===== config.mk =====
export PLATFORM = asap7
export DESIGN_NAME = disp_scan_mux
export DESIGN_NICKNAME = d
export VERILOG_FILES = /design/src/rtl/dpwm_disp_pkg.sv /design/src/rtl/bin2bcd_seq.sv /design/src/rtl/disp_scan_mux.sv
export SDC_FILE = /design/constraint.sdc
export NUM_CORES = 1
export LEC_CHECK = 0
export ABC_CLOCK_PERIOD_IN_PS = 500
export BUFFER_PORTS_ARGS = -buffer_cell BUFx2_ASAP7_75t_R
export CAP_MARGIN = 20
export CORE_ASPECT_RATIO = 1.4
export CORE_MARGIN = 2
export CORE_UTILIZATION = 55
export CORNER = BC
export DETAILED_ROUTE_END_ITERATION = 10
export PLACE_DENSITY = 0.75
export SLEW_MARGIN = 5
export SYNTH_ARGS = -nofsm -noshare
export SYNTH_HDL_FRONTEND = slang
export SYNTH_SLANG_ARGS = --single-unit

===== constraint.sdc =====
# times in ps, capacitances in fF
create_clock -name clk -period 500 [get_ports clk]
set_input_delay 50 -clock clk [delete_from_list [all_inputs] [get_ports clk]]
set_output_delay 50 -clock clk [all_outputs]
set_load 0.5 [all_outputs]

===== src/rtl/dpwm_disp_pkg.sv =====
// Shared constants, FSM state type and BCD helper for the DPWM board display feeder.
package dpwm_disp_pkg;

  localparam int N_DIGITS = 4;
  localparam int BIN_W    = 14;
  localparam int BCD_W    = 4 * N_DIGITS;

  localparam logic [BIN_W-1:0]    MAX_VAL    = 14'd9999;
  localparam logic [N_DIGITS-1:0] AN_OFF     = 4'b1111;
  localparam logic [3:0]          SHIFT_LAST = 4'd13;

  typedef enum logic [1:0] {
    IDLE  = 2'd0,
    SHIFT = 2'd1,
    DONE  = 2'd2
  } conv_state_t;

  // Double-dabble correction: nibbles of 5 or more get +3 before the next shift.
  function automatic logic [BCD_W-1:0] add3_nibbles(input logic [BCD_W-1:0] b);
    logic [BCD_W-1:0] r;
    r = b;
    for (int i = 0; i < N_DIGITS; i++) begin
      if (b[4*i +: 4] >= 4'd5) r[4*i +: 4] = b[4*i +: 4] + 4'd3;
    end
    return r;
  endfunction

endpackage


===== src/rtl/bin2bcd_seq.sv =====
// Sequential shift-add-3 binary to BCD converter: one input bit per clock, 14 clocks per value.
module bin2bcd_seq
  import dpwm_disp_pkg::*;
(
  input  logic             clk,
  input  logic             reset,
  input  logic             load,
  input  logic [BIN_W-1:0] value,
  output logic             busy,
  output logic             done,
  output logic [BCD_W-1:0] bcd
);

  conv_state_t      r_state;
  conv_state_t      w_next;
  logic [BIN_W-1:0] r_shift;
  logic [BCD_W-1:0] r_bcd;
  logic [3:0]       r_cnt;
  logic [BCD_W-1:0] w_adj;

  assign w_adj = add3_nibbles(r_bcd);

  always_ff @(posedge clk) begin
    if (reset) begin
      r_state <= IDLE;
      r_shift <= '0;
      r_bcd   <= '0;
      r_cnt   <= '0;
    end else begin
      r_state <= w_next;
      case (r_state)
        IDLE: begin
          if (load) begin
            r_shift <= (value > MAX_VAL) ? MAX_VAL : value;
            r_bcd   <= '0;
            r_cnt   <= '0;
          end
        end
        SHIFT: begin
          {r_bcd, r_shift} <= {w_adj[BCD_W-2:0], r_shift, 1'b0};
          r_cnt            <= r_cnt + 4'd1;
        end
        default: ;
      endcase
    end
  end

  always_comb begin
    w_next = r_state;
    case (r_state)
      IDLE:    if (load) w_next = SHIFT;
      SHIFT:   if (r_cnt == SHIFT_LAST) w_next = DONE;
      DONE:    w_next = IDLE;
      default: w_next = IDLE;
    endcase
  end

  // DONE is the commit cycle; the top registers it into its own done pulse.
  assign busy = (r_state == SHIFT);
  assign done = (r_state == DONE);
  assign bcd  = r_bcd;

endmodule


===== src/rtl/disp_scan_mux.sv =====
// Converts a 14-bit value to BCD and time-multiplexes the four digits onto an active-low
// anode bus plus a 4-bit digit code for the downstream 7-segment decoder.
module disp_scan_mux
  import dpwm_disp_pkg::*;
#(
  parameter int DIV_BITS = 18,
  parameter int BLANK_LZ = 1
) (
  input  logic                clk,
  input  logic                reset,
  input  logic                load,
  input  logic [BIN_W-1:0]    value,
  output logic                busy,
  output logic                done,
  output logic                bcd_valid,
  output logic                ovf,
  output logic [3:0]          bin,
  output logic [N_DIGITS-1:0] an
);

  logic                w_busy;
  logic                w_commit;
  logic [BCD_W-1:0]    w_bcd;
  logic                w_accept;
  logic                w_wrap;
  logic [N_DIGITS-1:0] w_blank;
  logic [3:0]          w_digit;
  logic                w_zero_above;

  logic [DIV_BITS-1:0] r_refresh;
  logic [1:0]          r_idx;
  logic [BCD_W-1:0]    r_disp;
  logic                r_done;
  logic                r_bcd_valid;
  logic                r_ovf;
  logic [3:0]          r_bin;
  logic [N_DIGITS-1:0] r_an;

  bin2bcd_seq u_conv (
    .clk   (clk),
    .reset (reset),
    .load  (load),
    .value (value),
    .busy  (w_busy),
    .done  (w_commit),
    .bcd   (w_bcd)
  );

  // Loads are only taken in IDLE; the converter drops them in SHIFT and DONE as well.
  assign w_accept = load & ~w_busy & ~w_commit;
  assign w_wrap   = &r_refresh;

  always_comb begin
    w_blank      = '0;
    w_zero_above = 1'b1;
    if (!r_bcd_valid) begin
      w_blank = '1;
    end else if (BLANK_LZ != 0) begin
      for (int i = N_DIGITS - 1; i > 0; i--) begin
        w_zero_above = w_zero_above & (r_disp[4*i +: 4] == 4'd0);
        w_blank[i]   = w_zero_above;
      end
    end
  end

  always_comb begin
    w_digit = 4'd0;
    case (r_idx)
      2'd0: w_digit = r_disp[3:0];
      2'd1: w_digit = r_disp[7:4];
      2'd2: w_digit = r_disp[11:8];
      2'd3: w_digit = r_disp[15:12];
      default: w_digit = 4'd0;
    endcase
  end

  always_ff @(posedge clk) begin
    if (reset) begin
      r_refresh   <= '0;
      r_idx       <= '0;
      r_disp      <= '0;
      r_done      <= 1'b0;
      r_bcd_valid <= 1'b0;
      r_ovf       <= 1'b0;
      r_bin       <= '0;
      r_an        <= AN_OFF;
    end else begin
      r_refresh <= r_refresh + {{(DIV_BITS-1){1'b0}}, 1'b1};
      r_idx     <= r_idx + {1'b0, w_wrap};
      r_done    <= w_commit;
      if (w_accept) r_ovf <= (value > MAX_VAL);
      if (w_commit) begin
        r_disp      <= w_bcd;
        r_bcd_valid <= 1'b1;
      end
      if (w_blank[r_idx]) begin
        r_an  <= AN_OFF;
        r_bin <= 4'd0;
      end else begin
        r_an  <= ~(4'b0001 << r_idx);
        r_bin <= w_digit;
      end
    end
  end

  assign busy      = w_busy;
  assign done      = r_done;
  assign bcd_valid = r_bcd_valid;
  assign ovf       = r_ovf;
  assign bin       = r_bin;
  assign an        = r_an;

endmodule

; After elaboration in Yosys (flattened, before gate mapping)
; Index checks and enable logic that the tools add are counted.
[op_classes]
shift = 1
multipliers = 0
add_sub_neg = 7
mux = 19
n_bitwise = 7
n_reduce_logical = 10
n_eq_ne = 8
magnitude_cmp = 6
div = 0
[op_table]
columns = cell, count
row1 = $pmux W16 S2, 1
row2 = $mux W14, 2
row3 = $pmux W14 S2, 1
row4 = $add A18 B1 Y18 const B, 1
row5 = $reduce_and A18 Y1, 1
row6 = $ge A4 B3 Y1 const B, 4
row7 = $mux W16, 1
row8 = $mux W4, 4
row9 = $pmux W4 S4, 1
row10 = $gt A14 B14 Y1 const B, 1
row11 = $add A4 B2 Y4 const B, 3
row12 = $logic_not A4 Y1, 3
row13 = $pmux W4 S2, 1
row14 = $eq A2 B2 Y1 const B, 3
row15 = $mux W3, 2
row16 = $add A4 B1 Y4 const B, 1
row17 = $and A1 B1 Y1, 4
row18 = $eq A2 B1 Y1 const B, 2
row19 = $eq A4 B4 Y1 const B, 1
row20 = $logic_not A2 Y1, 2
row21 = $mux W2, 2
row22 = $not A4 Y4, 1
row23 = $pmux W2 S2, 1
row24 = $reduce_and A2 Y1, 2
row25 = other kinds (11), 13
[totals]
in_bits = 17
elab_cells = 70
rom_bits = 0
mem_bits_rw = 0
mem_count = 0
output_inout_bits = 12
register_bits = 83
latch_bits = 0

; Longest topological paths before layout
[logic_depth]
depth_word = 7
ltp_mapped = 6
mapped_depth_nobuf = 5

; Hierarchy
; A second synthesis with hierarchy kept.
[unflattened]
cells_unflattened = 424
area_unflattened_um2 = 55.798
[by_module_without_submodules]
columns = mod, cells_each, area_per_inst_um2, instances, seq_area_each_um2
row1 = disp_scan_mux, 214, 29.247, 1, 13.705
row2 = bin2bcd_seq, 210, 26.550, 1, 10.498

; Worst setup path after synthesis
; Ideal clock, no wire load.
[synth_timing]
path_kind = register -> register
from = register r_refresh[0]
to = register r_idx[0]
arrival_ps = 166.5
slack_ps = 318.2
n_path_buf = 2
required_time_ps = 484.8
stages_incl_launch_ff = 7
setup_ps = 15.2
synth_period_minus_slack_ps = 181.8
path_cell_list = DFFHQNx1 -> OR4x1 -> BUFx6f -> OR3x1 -> BUFx6f -> OR4x1 -> AOI21x1
[synth_via]
elab_chain_len = 2
[synth_rtl]
columns = item, line_no
row1 = "start, declared", disp_scan_mux.sv:30  ; logic [DIV_BITS-1:0] r_refresh;
row2 = "start signal, assigned", disp_scan_mux.sv:88  ; r_refresh <= r_refresh + {{(DIV_BITS-1){1'b0}}, 1'b1};
row3 = $reduce_and A18 Y1, disp_scan_mux.sv:51  ; assign w_wrap = &r_refresh;
row4 = $add A2 B1 Y2, disp_scan_mux.sv:89  ; r_idx <= r_idx + {1'b0, w_wrap};
row5 = "end signal, assigned", disp_scan_mux.sv:89
row6 = "end, declared", disp_scan_mux.sv:31  ; logic [1:0] r_idx;
; Every way passes these cells.
; A chain may end at the register's enable or synchronous reset.

; Final worst setup path
[layout_timing]
from = register u_conv.r_state[0]
to = output port busy
[layout_via]
elab_chain_len = 1
[layout_rtl]
columns = item, line_no
row1 = "start, declared", bin2bcd_seq.sv:14  ; conv_state_t r_state;
row2 = "start signal, assigned", bin2bcd_seq.sv:30  ; r_state <= w_next;
row3 = $eq A2 B1 Y1, bin2bcd_seq.sv:59  ; assign busy = (r_state == SHIFT);
row4 = "end, declared", disp_scan_mux.sv:13  ; output logic busy,
; Every way passes these cells.

==> metrics.csv <==
stage,metric,value,unit
logic_synthesis,Synth Register Bits,83,
logic_synthesis,mapped cell area,56.3,µm²
sta,crit path time final,316,ps
power,sequential share of power,53.7,%
run,max cap viols,0,
floorplan,Ports,29,
clock_network,clock latency on the worst-skew pair,47,ps
outcome,status,finished clean,
placement,DP HPWL,687,µm
worst_setup_path,critical path type,reg -> out,
sta,Achievable Freq,3.17,GHz
clock_network,root buf cell,BUFx4,
sta,RSZ-0062 raised after global routing,no,
global_routing,vias in the first global route,3485,
finish,fin area,60.9,µm²
worst_setup_path,peak fanout along the critical path,21,
logic_synthesis,Yosys warning count,1,
power,switching power,0.113,mW
power,P_int,0.384,mW
global_routing,GRT Overall Usage,5.69,%
clock_network,post-CTS setup buffers,0,
placement,Post-DP Area,58.7,µm²
sta,Setup TNS Final,0,ps
clock_network,CTS tree,done,
logic_synthesis,cell count after synthesis,432,
placement,gpl congestion,0.553,
power,Static Leak,37.9,nW
worst_setup_path,Worst EP required,450,ps
detailed_routing,DR vias,3692,
logic_synthesis,syn_nets,449,
finish,Area Overhead vs Synth,8.16,%
power,worst vdd ir,3.15,mV
worst_setup_path,Setup crit start kind,flip-flop,
finish,post-layout util,61.8,%
worst_setup_path,Critical path origin,u_conv.r_state[0],
detailed_routing,Residual DRC,0,
clock_network,# hold bufs at CTS,0,
floorplan,Core Rows,43,
finish,Ant. Diodes,0,
logic_synthesis,Main synth FF type,DFFHQNx1,
placement,dpl ws,235,ps
detailed_routing,vias per inst,6.90,
sta,Worst slew margin,61.7,%
detailed_routing,final antenna-violating net count,0,
sta,clk_skew,3.06,ps
logic_synthesis,syn avg cell area,0.130,µm²
worst_setup_path,CP Capture Type,output port,
clock_network,clock tree buffer depth,2,
sta,Worst Max-Slew Pin Slew,122,ps
finish,Final #Nets,461,
finish,share of cells above drive strength 1,29.0,%
clock_network,H-Tree Depth,3,
worst_setup_path,Worst Path Arrival,266,ps
power,clock share of power,39.0,%
detailed_routing,Pre-antenna DRT Iters,4,
detailed_routing,initial DRC count,120,
sta,worst setup margin,184,ps
sta,WHS,25.7,ps
clock_network,Inserted Clock Buffers,9,
clock_network,CTS resizes,0,
hold_path,HP Class,in -> reg,
sta,Final Hold Viols,0,
clock_network,clock-pin slew of the registers on the worst-case setup and hold paths,19,ps
placement,I/O Buffers,28,
floorplan,die area,200,µm²
logic_synthesis,ys async rst share,0,%
floorplan,core footprint,98.4,µm²
sta,final setup fails,0,
global_routing,global-route wire length before repair,1570,µm
floorplan,Starting Density,57.2,%
logic_synthesis,Yosys cell types,34,
power,Sw Ratio,22.7,%
floorplan,Die H,16.0,µm
power,power density cells,8160,nW/µm²
clock_network,CTS Sinks,83,
floorplan,Die Wd,12.5,µm
worst_setup_path,origin of the critical flop-to-flop path,u_conv.r_state[0],
hold_path,hold_sp,value[7],
logic_synthesis,sequential area share after synthesis,43.0,%
power,Logic pwr share,7.4,%
detailed_routing,Wirelength per Cell,1.75,µm
global_routing,total grt overflow,0,
global_routing,largest net degree at the start of global routing,59,
finish,# fillers,527,
detailed_routing,final WL,937,µm
sta,post-route clock period utilization,63.2,%
sta,fin. max-slew vios,0,
[critical path, cell delays in order, from the launching register on]
cell	delay [ps]
DFFHQNx1	85
INVx1	61
NAND2x1	33
INVx1	19
BUFx2	18
[power by group through the flow]
stage	Combinational (mW)	Sequential [mW]	Clock [mW]
detailed placement	0.0365	0.276	0
global placement	0.0361	0.276	0
finish	0.0366	0.267	0.194
floorplan	0.0341	0.274	0
CTS	0.0366	0.267	0.196
global route	0.0385	0.267	0.202
[flip-flops by register name, summed over array words and instances, names as in the netlist, 2 cells and up]
name,flops
u_conv.r_cnt,4
u_conv.r_state,2
r_refresh,18
an,4
bin,4
u_conv.bcd,16
u_conv.r_shift,14
r_disp,16
r_idx,2
[worst paths after layout]
path / to / slack (ps) / depth (start not counted)
worst max-delay path: busy / 184 / 4
worst min register to register: u_conv.bcd[0] / 40 / 1
worst min-delay path: u_conv.r_shift[7] / 26 / 4
worst max register to register: u_conv.bcd[3] / 235 / 4
[metal layers]
| metal | vias to the layer above | global-route usage, % | wire [µm] |
|---|---|---|---|
| M7 | - | 0 | 0 |
| M6 | 0 | 0 | 0 |
| M5 | 0 | 1.42 | 13 |
| M4 | 15 | 2.28 | 80 |
| M3 | 170 | 11.3 | 463 |
| M2 | 1970 | 12.6 | 379 |
| M1 | 1537 | - | - |
[synthesized netlist by cell type (all sizes together), types with 4 or more instances]
cell,instances,area share (%)
DFFHQN,83,43
INV,67,5.2
NAND2,38,5.9
OA211,33,6.8
BUF,28,4.0
AO21,25,3.9
AO32,25,5.2
OR3,17,2.7
AND3,14,2.2
OA21,13,2.4
OAI21,11,2.3
OR2,10,1.6
AND2,9,1.4
AND4,8,1.5
AO22,7,1.6
AOI21,7,1.5
NOR2,7,1.1
OR4,7,1.3
OA22,4,1.0
XNOR2,4,1.1
[cell families after synthesis]
kind of cell | count (synthesis) | synth area share (%)
compound gates | 133 | 27.3
simple gates | 114 | 18.5
buf+inv | 95 | 9.20
flops | 83 | 43.0
xor+xnor | 7 | 1.99
[final cells by class]
type	count	area, µm²	share of cell area [%]
Multi-Input combinational cell	254	26.9	44.2
Sequential cell	83	24.2	39.8
Inverter	67	2.95	4.84
Tap cell	86	2.51	4.12
Timing Repair Buffer	29	2.13	3.50
Clock buffer	15	2.08	3.43
Clock inverter	1	0.102	0.168
[per-stage QoR]
stage | power, mW | instances
CTS | 0.499 | 535
global placement | 0.312 | 519
detailed placement | 0.313 | 519
global route | 0.507 | 535
floorplan | 0.308 | 432
finish | 0.497 | 535
[cells in the final DEF, fill, tap and decap left out, types with 2 or more instances in the layout]
cell / synthesis / layout
BUFx2: 23 / 30
OA211x2: 33 / 33
AOI21x1: 7 / 7
AO31x2: 3 / 3
XNOR2x2: 4 / 4
OAI21x1: 11 / 11
AND4x1: 8 / 8
OR2x2: 10 / 10
NAND2x1: 38 / 38
OA22x2: 4 / 4
NOR2x1: 7 / 7
DFFHQNx1: 83 / 83
INVx1: 66 / 66
AND3x1: 12 / 12
AND3x2: 2 / 2
AO22x1: 7 / 7
BUFx12: 0 / 2
OR5x1: 2 / 2
AO21x1: 24 / 24
OAI22x1: 3 / 3
OR3x1: 16 / 16
AO32x1: 25 / 25
BUFx4: 0 / 9
OA21x2: 13 / 13
AND2x2: 9 / 9
OR4x1: 7 / 7
XOR2x2: 3 / 3
(Power assumes the default switching activity.)
